===== config.mk =====
export PLATFORM = ihp-sg13g2
export DESIGN_NAME = mem_arbiter
export DESIGN_NICKNAME = d
export VERILOG_FILES = /design/src/rtl/mem_arbiter.sv
export SDC_FILE = /design/constraint.sdc
export NUM_CORES = 1
export LEC_CHECK = 0
export BUFFER_PORTS_ARGS = -buffer_cell sg13g2_buf_4
export CORE_MARGIN = 25
export CORE_UTILIZATION = 50
export DETAILED_ROUTE_END_ITERATION = 10
export PLACE_DENSITY = 0.82
export SYNTH_ARGS = -nofsm -noshare
export SYNTH_HDL_FRONTEND = slang
export SYNTH_SLANG_ARGS = --single-unit

===== constraint.sdc =====
create_clock -name clk -period 1.5 [get_ports clk]
set_input_delay 0.225 -clock clk [delete_from_list [all_inputs] [get_ports clk]]
set_output_delay 0.225 -clock clk [all_outputs]
set_load 0.01 [all_outputs]

===== src/rtl/mem_arbiter.sv =====
// ---------------------------------------------------------------------------
// mem_arbiter
//
// Lets the instruction-fetch port (read-only) and the data port (read/write)
// share one mem_system. Each transaction goes through a four-state FSM:
// IDLE arbitrates and latches the winning request, ISSUE drives a one-cycle
// Rd/Wr command, WAIT holds until mem_system raises Done and routes the
// response to the granted port, and FAULT is a dead end entered when the
// watchdog fires. Only rst leaves FAULT.
//
// Data has priority. When both ports are requesting, fetch is guaranteed a
// grant after D_MAX_WINS consecutive contended data grants.
//
// Parameters:
//   D_MAX_WINS  contended data grants allowed before fetch is forced (1..15)
//   TIMEOUT     WAIT cycles without m_done before FAULT; 0 disables (0..255)
//
// Ports:
//   clk, rst                      clock, synchronous active-high reset
//   i_rd, i_addr                  fetch request, held until i_done
//   i_data_out, i_done            fetch response, valid for one cycle
//   i_stall, i_cache_hit          fetch pending flag, forwarded CacheHit
//   d_rd, d_wr, d_addr, d_data_in data request, held until d_done
//   d_data_out, d_done            data response, valid for one cycle
//   d_stall, d_cache_hit          data pending flag, forwarded CacheHit
//   m_addr, m_data_in, m_rd, m_wr command to mem_system (ISSUE only)
//   m_data_out, m_done            response from mem_system
//   m_stall                       mem_system Stall (not used for sequencing)
//   m_cache_hit, m_err            mem_system CacheHit and err
//   err                           watchdog sticky | m_err | illegal-op pulse
// ---------------------------------------------------------------------------
module mem_arbiter #(
    parameter int D_MAX_WINS = 4,
    parameter int TIMEOUT    = 64
) (
    input  logic        clk,
    input  logic        rst,

    input  logic        i_rd,
    input  logic [15:0] i_addr,
    output logic [15:0] i_data_out,
    output logic        i_done,
    output logic        i_stall,
    output logic        i_cache_hit,

    input  logic        d_rd,
    input  logic        d_wr,
    input  logic [15:0] d_addr,
    input  logic [15:0] d_data_in,
    output logic [15:0] d_data_out,
    output logic        d_done,
    output logic        d_stall,
    output logic        d_cache_hit,

    output logic [15:0] m_addr,
    output logic [15:0] m_data_in,
    output logic        m_rd,
    output logic        m_wr,
    input  logic [15:0] m_data_out,
    input  logic        m_done,
    input  logic        m_stall,
    input  logic        m_cache_hit,
    input  logic        m_err,

    output logic        err
);

    typedef enum logic [1:0] {
        IDLE  = 2'd0,
        ISSUE = 2'd1,
        WAIT  = 2'd2,
        FAULT = 2'd3
    } state_t;

    localparam logic [3:0] WIN_LIMIT  = 4'(D_MAX_WINS);
    localparam bit         TIMEOUT_EN = (TIMEOUT != 0);
    localparam logic [7:0] TIMER_LAST = 8'(TIMEOUT - 1);

    state_t      state;
    logic        grant_fetch;
    logic        op_wr;
    logic [15:0] addr_q;
    logic [15:0] wdata_q;
    logic [3:0]  win_cnt;
    logic [7:0]  timer;
    logic        err_sticky;

    logic        d_req;
    logic        both_req;
    logic        pick_fetch;
    logic        illegal_op;
    logic        done_now;
    logic        issuing;

    // Stall from mem_system is informational only; the FSM sequences
    // purely on Done.
    logic        unused_m_stall;
    assign unused_m_stall = m_stall;

    // Arbitration decision for the current IDLE cycle. Fetch wins when it is
    // alone, or when data has already taken D_MAX_WINS contended grants in a
    // row. Asserting d_rd and d_wr together is served as a write but flagged
    // on err for that cycle.
    always_comb begin
        d_req      = d_rd | d_wr;
        both_req   = i_rd & d_req;
        pick_fetch = i_rd & (~d_req | (win_cnt == WIN_LIMIT));
        illegal_op = (state == IDLE) & d_rd & d_wr;
        done_now   = (state == WAIT) & m_done;
        issuing    = (state == ISSUE);
    end

    // Command to mem_system is driven only during ISSUE so mem_system sees
    // exactly one Rd/Wr per transaction; the latched fields are zeroed in all
    // other states.
    always_comb begin
        m_rd      = issuing & ~op_wr;
        m_wr      = issuing & op_wr;
        m_addr    = issuing ? addr_q  : 16'h0000;
        m_data_in = issuing ? wdata_q : 16'h0000;
    end

    // Response routing. Done, data and CacheHit pass straight through to the
    // granted port in the same cycle m_done arrives; the other port stays 0.
    always_comb begin
        i_done      = done_now & grant_fetch;
        d_done      = done_now & ~grant_fetch;
        i_data_out  = i_done ? m_data_out  : 16'h0000;
        d_data_out  = d_done ? m_data_out  : 16'h0000;
        i_cache_hit = i_done & m_cache_hit;
        d_cache_hit = d_done & m_cache_hit;
        i_stall     = i_rd & ~i_done;
        d_stall     = d_req & ~d_done;
        err         = err_sticky | m_err | illegal_op;
    end

    // Main FSM. The grant, op, address and write data are captured when the
    // request is accepted so the requester's inputs are free to change while
    // the transaction is in flight. win_cnt counts contended data grants only;
    // any fetch grant or uncontended data grant restarts the count. The
    // watchdog timer starts at ISSUE and trips on its TIMEOUT-th WAIT cycle.
    always_ff @(posedge clk) begin
        if (rst) begin
            state       <= IDLE;
            grant_fetch <= 1'b0;
            op_wr       <= 1'b0;
            addr_q      <= 16'h0000;
            wdata_q     <= 16'h0000;
            win_cnt     <= 4'd0;
            timer       <= 8'd0;
            err_sticky  <= 1'b0;
        end else begin
            case (state)
                IDLE: begin
                    if (i_rd | d_req) begin
                        state <= ISSUE;
                        if (pick_fetch) begin
                            grant_fetch <= 1'b1;
                            op_wr       <= 1'b0;
                            addr_q      <= i_addr;
                            wdata_q     <= 16'h0000;
                            win_cnt     <= 4'd0;
                        end else begin
                            grant_fetch <= 1'b0;
                            op_wr       <= d_wr;
                            addr_q      <= d_addr;
                            wdata_q     <= d_data_in;
                            if (!both_req) begin
                                win_cnt <= 4'd0;
                            end else if (win_cnt != WIN_LIMIT) begin
                                win_cnt <= win_cnt + 4'd1;
                            end
                        end
                    end
                end
                ISSUE: begin
                    state <= WAIT;
                    timer <= 8'd0;
                end
                WAIT: begin
                    if (m_done) begin
                        state <= IDLE;
                    end else if (TIMEOUT_EN && (timer == TIMER_LAST)) begin
                        err_sticky <= 1'b1;
                        state      <= FAULT;
                    end else begin
                        timer <= timer + 8'd1;
                    end
                end
                FAULT: begin
                    state <= FAULT;
                end
                default: begin
                    state <= IDLE;
                end
            endcase
        end
    end

endmodule

==> impl_metrics.tcl, run 1 <==
set metrics [dict create \
    rsz0062_at_grt "false" \
    wl_metal4_um 493 \
    drt_iter0_markers 222 \
    cts_buffers 9 \
    cpPeakStageDelay_ps 240 \
    finClkSkew_ps 5.99 \
    outcome "complete, no violations" \
    hold_slack_ps 139 \
    num_io_pins 146 \
    max_slew.worst_pin.slew_ps 280 \
    syn_to_final_growth_pct 47.0 \
    grt_max_degree 9 \
    design_area_mm2 0.00850 \
    p_leak_nw 242 \
    die_w_um 158 \
    taps 0 \
    syn-instance-count 422 \
    grt_pass1_wl_um 23500 \
    placed_area_mm2 0.00831 \
    synth-seq-cells 49 \
    core_area_mm2 0.0113 \
    grtUsageTotal_pct 8.49 \
    ctsLongestPathBuffers 2 \
    hp-start "rst" \
    start_util_pct 51.0 \
    synth_sequential_area_ratio_pct 41.5 \
    dp_hpwl_um 13300 \
    cts.sinks 49 \
    maxSlewHeadroom_pct 88.8 \
    cts_root_buffer "buf_4" \
    synthXorXnorAreaFrac_pct 0 \
    power_density_mw_per_mm2 370 \
    maxCapViolCount 0 \
    yosys_warnings 1 \
    antenna_cells 0 \
    grt_pass1_vias 3523 \
    routed_via_density 5.46 \
    fp-row-count 28 \
    synth.mux.area_fraction_pct 0.628 \
    hold_viol_final 0 \
    cp_max_fo 8 \
    reg2reg_setup_slack_ps 290 \
    cts-hold-fix-buffers 0 \
    setup_violations 0 \
    synth_simple_gate_area_share_pct 29.3 \
    routed_wl_um 15600 \
    drv_slew 0 \
    place_congestion 0.573 \
    vias 3546 \
    avgSynthCellArea_um2 13.7 \
    netlist-cell-type-count 29 \
    portBuffers 144 \
    critPathCaptureType "output port" \
    cp.required_ps 1270 \
    period_share_pct 92.4 \
    r2r-end "addr_q[6]$_SDFFE_PP0P_" \
    drtPass1Iterations 4 \
    irDropWorstVdd_mv 4.63 \
    fmax_mhz 721 \
    hold_path_class "in2reg" \
    tns_ps 0 \
    wl_metal3_um 7230 \
    cts.clk_slew.worst_paths_ps 50 \
    clk_latency_ps 240 \
    drive_gt1_share_pct 27.0 \
    wl_per_cell_um 24.0 \
    synth_comb_area_leader "simple AND/OR/NAND/NOR gates" \
    drv_fanout 0 \
    die_h_um 158 \
    hold_path_end "err_sticky$_SDFFE_PP0P_" \
    cts_max_level 3 \
    cts_tree "done" \
    path_class "reg2out" \
    grt-ovfl-total 0 \
    critPathArrivalTime_ps 1160 \
    ant_nets 0 \
    metal2_length_um 7830 \
    critical-path-top-delay-family "simple AND/OR/NAND/NOR gates" \
    syn_area_mm2 0.00578 \
    synthFlopType "dfrbpq_1" \
    cp-start-kind "flop" \
    totalPowerFinal_mw 3.15 \
    r2r-start "win_cnt[2]$_SDFFE_PP0P_" \
    synth_compound_area_share_pct 19.3 \
    dieArea_mm2 0.0248 \
    critical_path_buf_inv_count 2 \
    fin_crit_ps 1390 \
    min_path_cells 2 \
    cp_slowest_cell "dfrbpq_1" \
    r2r_cells 5 \
    path_cells "nor2b_1 -> and3_2 -> buf_1 -> and2_1 -> buf_4" \
    layout.nets 717 \
    grt_antenna_before_repair 0 \
    drc 0 \
]
-- placed cells by master (no fill, tap or decap), drive strengths merged, types with 7 or more instances in the layout --
cell type,count
a21oi,42
a221oi,18
and2,88
buf,205
dfrbpq,49
inv,44
nand2,28
nand3,9
nor2,17
nor2b,7
nor3,24
o21ai,41
tiehi,49
-- routing by layer --
metal   vias to the layer above  part of all wire, %  track usage [%]
Metal4                        3                  3.2           0.0932
Metal3                      106                   46             13.2
Metal2                     1583                   50             21.6
Metal5                        -                0.039                0
Metal1                     1854                    -                -
-- logic make-up (layout without fill, tap and decap cells) --
kind of cell / Yosys count / in the layout
buffers and inverters: 70 / 249
other: 1 / 49
multiplexers: 2 / 2
flip-flops: 49 / 49
AO/OA/AOI/OAI: 109 / 109
AND/OR/NAND/NOR: 191 / 191
-- power breakdown --
part / internal [mW] / switching (mW)
logic: 0.325 / 0.333
registers: 1.91 / 0.0457
clock network: 0.235 / 0.295
total: 2.47 / 0.673
-- area by class of cell --
type,count,area [um2]
Clock buffer,9,131
Clock inverter,7,38.1
Fill cell,549,2830
Inverter,37,201
Multi-Input combinational cell,302,2850
Sequential cell,49,2400
Tie cell,49,356
Timing Repair Buffer,196,2520
-- synth_stat cells, types with 3 or more instances --
| master | instances | area [um2] |
|---|---|---|
| buf_1 | 17 | 123 |
| a21o_1 | 5 | 63.5 |
| a22oi_1 | 3 | 32.5 |
| or2_1 | 3 | 27.2 |
| nand3_1 | 9 | 81.6 |
| nor2_1 | 16 | 116 |
| nor2b_1 | 7 | 63.5 |
| nand4_1 | 3 | 32.7 |
| o21ai_1 | 41 | 372 |
| a21oi_1 | 41 | 372 |
| dfrbpq_1 | 49 | 2400 |
| nand3b_1 | 3 | 38.1 |
| buf_4 | 3 | 43.5 |
| and2_1 | 88 | 798 |
| a221oi_1 | 18 | 261 |
| buf_8 | 3 | 70.8 |
| buf_2 | 10 | 90.7 |
| nand2_1 | 28 | 203 |
| nor3_1 | 23 | 209 |
| inv_1 | 37 | 201 |
| nand2b_1 | 5 | 45.4 |
-- worst max path at each step --
stage / to / cells after the start / start
after floorplan: i_data_out[10] / 6 / state[0]$_SDFFE_PP0P_
after global placement: i_data_out[13] / 6 / m_done
after detailed placement: d_data_out[10] / 7 / m_done
after CTS: d_data_out[6] / 6 / state[1]$_SDFFE_PP0P_
after global routing: d_data_out[2] / 6 / state[0]$_SDFFE_PP0P_
final: i_data_out[11] / 5 / state[0]$_SDFFE_PP0P_
-- through the flow --
stage | util [%] | cells | setup slack [ps]
6_report | 75.0 | 649 | 114
5_1_grt | 75.0 | 649 | 11.6
4_1_cts | 74.9 | 648 | 1.07
3_5_place_dp | 73.4 | 632 | 241
3_3_place_gp | 73.4 | 632 | 257
2_1_floorplan | - | 470 | 439
-- flip-flops by register name (all words and copies together) (netlist names) --
signal       count
grant_fetch      1
timer            8
state            2
err_sticky       1
addr_q          16
op_wr            1
wdata_q         16
win_cnt          4
-- timing repair --
action | 4_1_cts | 5_1_grt
hold endpoints to repair | 0 | 0
setup endpoints to repair | 17 | 39
gates resized for setup | 2 | 4
setup buffers | 0 | 1
Note: power is estimated with default switching activity, not from simulation.
==> run 2, diff against run 1 <==
- GPL_ROUTABILITY_DRIVEN: not set -> 1
- SKIP_CTS_REPAIR_TIMING: not set -> 1
- clock period: 1.5 -> 1.3 ns (I/O delays scaled with it)
==> run 2 against run 1 <==
Die area unchanged. Clock power up 18%. First-iteration DRC count up 14%. Critical path depth unchanged. Flip-flop and latch count unchanged. Sequential share of layout area down 1.1 points. Non-clock buffer count up 13. Largest power group unchanged. Register-to-register slack worse by 200 ps. Utilization up 3.2 points. Setup slack worse by 56 ps. Highest routed layer unchanged.
==> impl_metrics.tcl, run 2 (synthesis results as in run 1) <==
set metrics [dict create \
    taps 0 \
    drtPass1Iterations 4 \
    cpPeakStageDelay_ps 210 \
    routed_via_density 5.41 \
    cts.clk_slew.worst_paths_ps 50 \
    portBuffers 144 \
    fp-row-count 28 \
    critPathCapture "m_rd" \
    grt_max_degree 9 \
    cts.sinks 49 \
    reg.largest.list "addr_q (16), wdata_q (16), timer (8)" \
    grt_pass1_vias 3523 \
    maxCapViolCount 0 \
    cp.required_ps 1110 \
    setup_violations 0 \
    drive_gt1_share_pct 28.2 \
    r2r_cells 5 \
    hold_path_class "in2reg" \
    cp_max_fo 5 \
    placed_area_mm2 0.00834 \
    num_io_pins 146 \
    dp_hpwl_um 13500 \
    ant_nets 0 \
    vias 3581 \
    cts_tree "done" \
    r2r-start "win_cnt[2]$_SDFFE_PP0P_" \
    critPathArrivalTime_ps 1050 \
    drv_slew 0 \
    period_share_pct 95.5 \
    grt-ovfl-total 0 \
    cts_max_level 3 \
    die_h_um 158 \
    place_congestion 0.571 \
    layout.nets 730 \
    finClkSkew_ps 4.69 \
    syn_to_final_growth_pct 53.3 \
    r2r-end "addr_q[14]$_SDFFE_PP0P_" \
    wl_per_cell_um 24.5 \
    grt_antenna_before_repair 0 \
    max_slew.worst_pin.slew_ps 282 \
    critPathLaunch "state[0]$_SDFFE_PP0P_" \
    fin_crit_ps 1240 \
    ctsLongestPathBuffers 2 \
    hold_viol_final 0 \
    drc 0 \
    dieArea_mm2 0.0248 \
    cp_slowest_cell "dfrbpq_2" \
    irDropWorstVdd_mv 6.21 \
    p_leak_nw 225 \
    layout_commonest_cell "buf_4" \
    maxSlewHeadroom_pct 88.7 \
    drv_fanout 0 \
    critPathCaptureType "output port" \
    cts_buffers 9 \
    core_area_mm2 0.0113 \
    start_util_pct 51.0 \
    routed_wl_um 16200 \
    clk_latency_ps 240 \
    path_class "reg2out" \
    path_cells "nor2b_2 -> buf_8 -> buf_2 -> nor2b_1 -> buf_4" \
    die_w_um 158 \
    cp-start-kind "flop" \
    power_density_mw_per_mm2 420 \
    design_area_mm2 0.00887 \
    grtUsageTotal_pct 8.64 \
    cts_root_buffer "buf_4" \
    drt_iter0_markers 252 \
    rsz0062_at_grt "true" \
    grt_pass1_wl_um 23800 \
    antenna_cells 0 \
    tns_ps 0 \
    outcome "complete, no violations" \
    min_path_cells 2 \
    fmax_mhz 805 \
    reg2reg_setup_slack_ps 90 \
    final_cell_mix "143 x buf_4, 88 x and2_1, 49 x tiehi" \
]
## run 2: worst min path at each step
| stage | from | end | slack (ps) |
|---|---|---|---|
| after floorplan | err_sticky$_SDFFE_PP0P_ | err_sticky$_SDFFE_PP0P_ | 270 |
| after global placement | err_sticky$_SDFFE_PP0P_ | err_sticky$_SDFFE_PP0P_ | 280 |
| after detailed placement | err_sticky$_SDFFE_PP0P_ | err_sticky$_SDFFE_PP0P_ | 280 |
| after CTS | rst | err_sticky$_SDFFE_PP0P_ | 100 |
| after global routing | rst | err_sticky$_SDFFE_PP0P_ | 80 |
| final | rst | err_sticky$_SDFFE_PP0P_ | 100 |
## run 2: report_power, final
group / total [mW] / internal (mW) / switching (mW)
Clock: 0.628 / 0.272 / 0.356
Combinational: 0.837 / 0.431 / 0.406
Sequential: 2.26 / 2.21 / 0.0535
## run 2: cell type report
cell class / count / area, um2
multi-input combinational: 302 / 2870
fill: 515 / 2460
tie: 49 / 356
clock inverter: 7 / 38.1
clock buffer: 9 / 131
sequential: 49 / 2400
inverter: 37 / 201
timing repair buffer: 209 / 2860
## run 2: critical path, delay by kind of cell (launching register included)
| kind | cells | cell delay (ps) |
|---|---|---|
| buffers and inverters | 3 | 320 |
| flip-flops | 1 | 210 |
| AND/OR/NAND/NOR | 2 | 290 |
## run 2: routing by layer
| metal | global-route usage, % | routed length, um |
|---|---|---|
| Metal5 | 0 | 2 |
| Metal4 | 0.0559 | 455 |
| Metal3 | 13.2 | 7260 |
| Metal2 | 22.3 | 8470 |
## run 2: per-stage QoR
stage          std cells  util, %  hold WS, ps  setup slack [ps]  total power, mW
2_1_floorplan        470        -          269               269             2.70
3_3_place_gp         636     73.6          276               133             3.02
3_5_place_dp         636     73.6          282              53.4             3.05
4_1_cts              652     75.1         97.6              -132             3.67
5_1_grt              662     78.3         83.1             -37.5             3.90
6_report             662     78.3          105              58.0             3.72
==> run 3, diff against run 2 <==
- ABC_AREA: not set -> 1
- CORE_UTILIZATION: 50 -> 49
==> run 3 against run 2 <==
The run now ends with negative setup slack unresolved. Routed wire length is 0.40% lower. Critical path depth grew 4. Synthesized cell count shrank 8.1%. Largest power group unchanged. Highest routed layer is now Metal4.
==> impl_metrics.tcl, run 3 <==
set metrics [dict create \
    p_leak_nw 181 \
    drv_fanout 0 \
    fp-row-count 26 \
    dp_hpwl_um 13200 \
    taps 0 \
    totalPowerFinal_mw 3.76 \
    cts_root_buffer "buf_4" \
    drv_slew 0 \
    violations "negative setup slack" \
    r2r-end "addr_q[5]$_SDFFE_PP0P_" \
    avgSynthCellArea_um2 13.3 \
    synth_sequential_area_ratio_pct 46.4 \
    grt_antenna_before_repair 0 \
    cp_max_fo 8 \
    antenna_cells 0 \
    syn-instance-count 388 \
    fmax_mhz 745 \
    critPathLaunch "state[1]$_SDFFE_PP0P_" \
    cts_tree "done" \
    routed_wl_um 16100 \
    grt_pass1_wl_um 23100 \
    maxSlewHeadroom_pct 92.2 \
    drc 0 \
    yosys_warnings 1 \
    fin_util_pct 83.2 \
    r2r-start "win_cnt[0]$_SDFFE_PP0P_" \
    cp.required_ps 1110 \
    layout.nets 692 \
    critical_path_buf_inv_count 5 \
    irDropWorstVdd_mv 4.55 \
    syn_area_mm2 0.00518 \
    cp-start-kind "flop" \
    ys_top_cells_by_count "63 x nor2_1, 59 x a21oi_1, 49 x dfrbpq_1, 48 x nand2_1, 37 x inv_1" \
    design_area_mm2 0.00836 \
    r2r_cells 8 \
    hold_viol_final 0 \
    synthFlopType "dfrbpq_1" \
    rsz0062_at_grt "true" \
    critPathCapture "i_data_out[12]" \
    cts_max_level 3 \
    yosysTopAreaCell "dfrbpq_1" \
    syn_to_final_growth_pct 61.4 \
    die_h_um 153 \
    cts.sinks 49 \
    routed_via_density 5.24 \
    grt-ovfl-total 0 \
    wl_per_cell_um 25.8 \
    portBuffers 144 \
    path_common_cell "nor2_2" \
    cpPeakStageDelay_ps 210 \
    final_cell_mix "152 x buf_4, 59 x a21oi_1, 49 x tiehi" \
    grtUsageTotal_pct 8.86 \
    reg2reg_setup_slack_ps 80 \
    max_slew.worst_pin.slew_ps 197 \
    hold_path_class "in2reg" \
    drtPass1Iterations 4 \
    setup_violations 34 \
    critical-path-top-delay-family "buffers and inverters" \
    ant_nets 0 \
    placed_area_mm2 0.00780 \
    post-synth-top-count-cell "nor2_1" \
    maxCapViolCount 0 \
    dieArea_mm2 0.0233 \
    layout_commonest_cell "buf_4" \
    path_depth 9 \
    grt_pass1_vias 3268 \
    cts_buffers 9 \
    period_share_pct 103 \
    synthTopCellsByArea "dfrbpq_1 46%, a21oi_1 10%, nor2_1 8.8%, nand2_1 6.7%, o21ai_1 6.1%" \
    core_area_mm2 0.0100 \
    power_density_mw_per_mm2 450 \
    cp_slowest_cell "dfrbpq_2" \
    pre_cts_ws_ps 83.6 \
    outcome "finished, violations left" \
    ctsLongestPathBuffers 2 \
    reg.largest.list "addr_q (16), wdata_q (16), timer (8)" \
    critPathCaptureType "output port" \
    path_class "reg2out" \
    start_util_pct 51.5 \
    fillCellCount 428 \
    finClkSkew_ps 6.43 \
    cts.clk_slew.worst_paths_ps 50 \
    die_w_um 153 \
    place_congestion 0.596 \
    clk_latency_ps 240 \
    layout_setup_ws_ps -42.0 \
    drive_gt1_share_pct 37.3 \
    grt_max_degree 9 \
    path_cells "inv_2 -> nor2_2 -> inv_2 -> nor2_2 -> buf_1 -> nand2_2 -> buf_8 -> nor2_2 -> buf_4" \
    critPathArrivalTime_ps 1150 \
    synth_top_area_share_pct 46.4 \
    vias 3270 \
    netlist-cell-type-count 26 \
    num_io_pins 146 \
    synth-seq-cells 49 \
    drt_iter0_markers 213 \
    fin_crit_ps 1340 \
]
-- run 3: cell types whose count changed after synthesis, sizes merged, moves of 5 or more --
| cell | before | now |
|---|---|---|
| o21ai | 41 | 35 |
| nor2b | 7 | 35 |
| buf | 33 | 22 |
| nor3 | 24 | 9 |
| and2 | 88 | 1 |
| nor2 | 17 | 66 |
| a21o | 5 | 0 |
| nand2 | 28 | 57 |
| a221oi | 18 | 0 |
| a21oi | 42 | 59 |
-- run 3: power breakdown --
part           switching, mW  internal, mW  total [mW]
Clock                  0.352         0.272       0.624
Combinational          0.410         0.439       0.849
Sequential            0.0562          2.23        2.29
-- run 3: logic make-up (layout without fill, tap and decap cells) --
logic type / after synthesis / in the layout / synth area share (%)
flip-flops: 49 / 49 / 46.4
AND/OR/NAND/NOR: 180 / 180 / 28.4
other: 1 / 49 / 0.140
AO/OA/AOI/OAI: 95 / 95 / 16.7
buffers and inverters: 63 / 251 / 8.41
-- run 3: routing by layer --
metal   routed length (um)  vias to the layer above  GRT usage, %
Metal5                   0                        -             0
Metal1                   -                     1697             -
Metal3                5960                      104          12.1
Metal4                 471                        0        0.0385
Metal2                9690                     1469          24.8
-- run 3: worst min-delay path by stage --
stage / startpoint / endpoint / slack (ps) / cells past startpoint
floorplan: timer[3]$_SDFFE_PP0P_ / timer[3]$_SDFFE_PP0P_ / 260 / 2
global placement: timer[3]$_SDFFE_PP0P_ / timer[3]$_SDFFE_PP0P_ / 270 / 2
detailed placement: timer[3]$_SDFFE_PP0P_ / timer[3]$_SDFFE_PP0P_ / 280 / 2
CTS: rst / timer[4]$_SDFFE_PP0P_ / 110 / 2
global route: d_data_in[12] / wdata_q[12]$_SDFFE_PP0P_ / 110 / 3
finish: rst / timer[4]$_SDFFE_PP0P_ / 120 / 2
-- run 3: metrics by stage --
step,hold slack [ps],TNS (ps),std cells
global placement,274,0,601
detailed placement,282,0,601
finish,119,-573,624
CTS,112,-4760,617
global route,107,-3900,624
floorplan,262,0,436
-- run 3: area by class of cell --
type	instances	area (um2)	share of cell area (%)
Clock buffer	9	131	1.56
Clock inverter	7	38.1	0.456
Inverter	41	245	2.93
Multi-Input combinational cell	275	2470	29.5
Sequential cell	49	2400	28.8
Tie cell	49	356	4.26
Timing Repair Buffer	194	2720	32.5
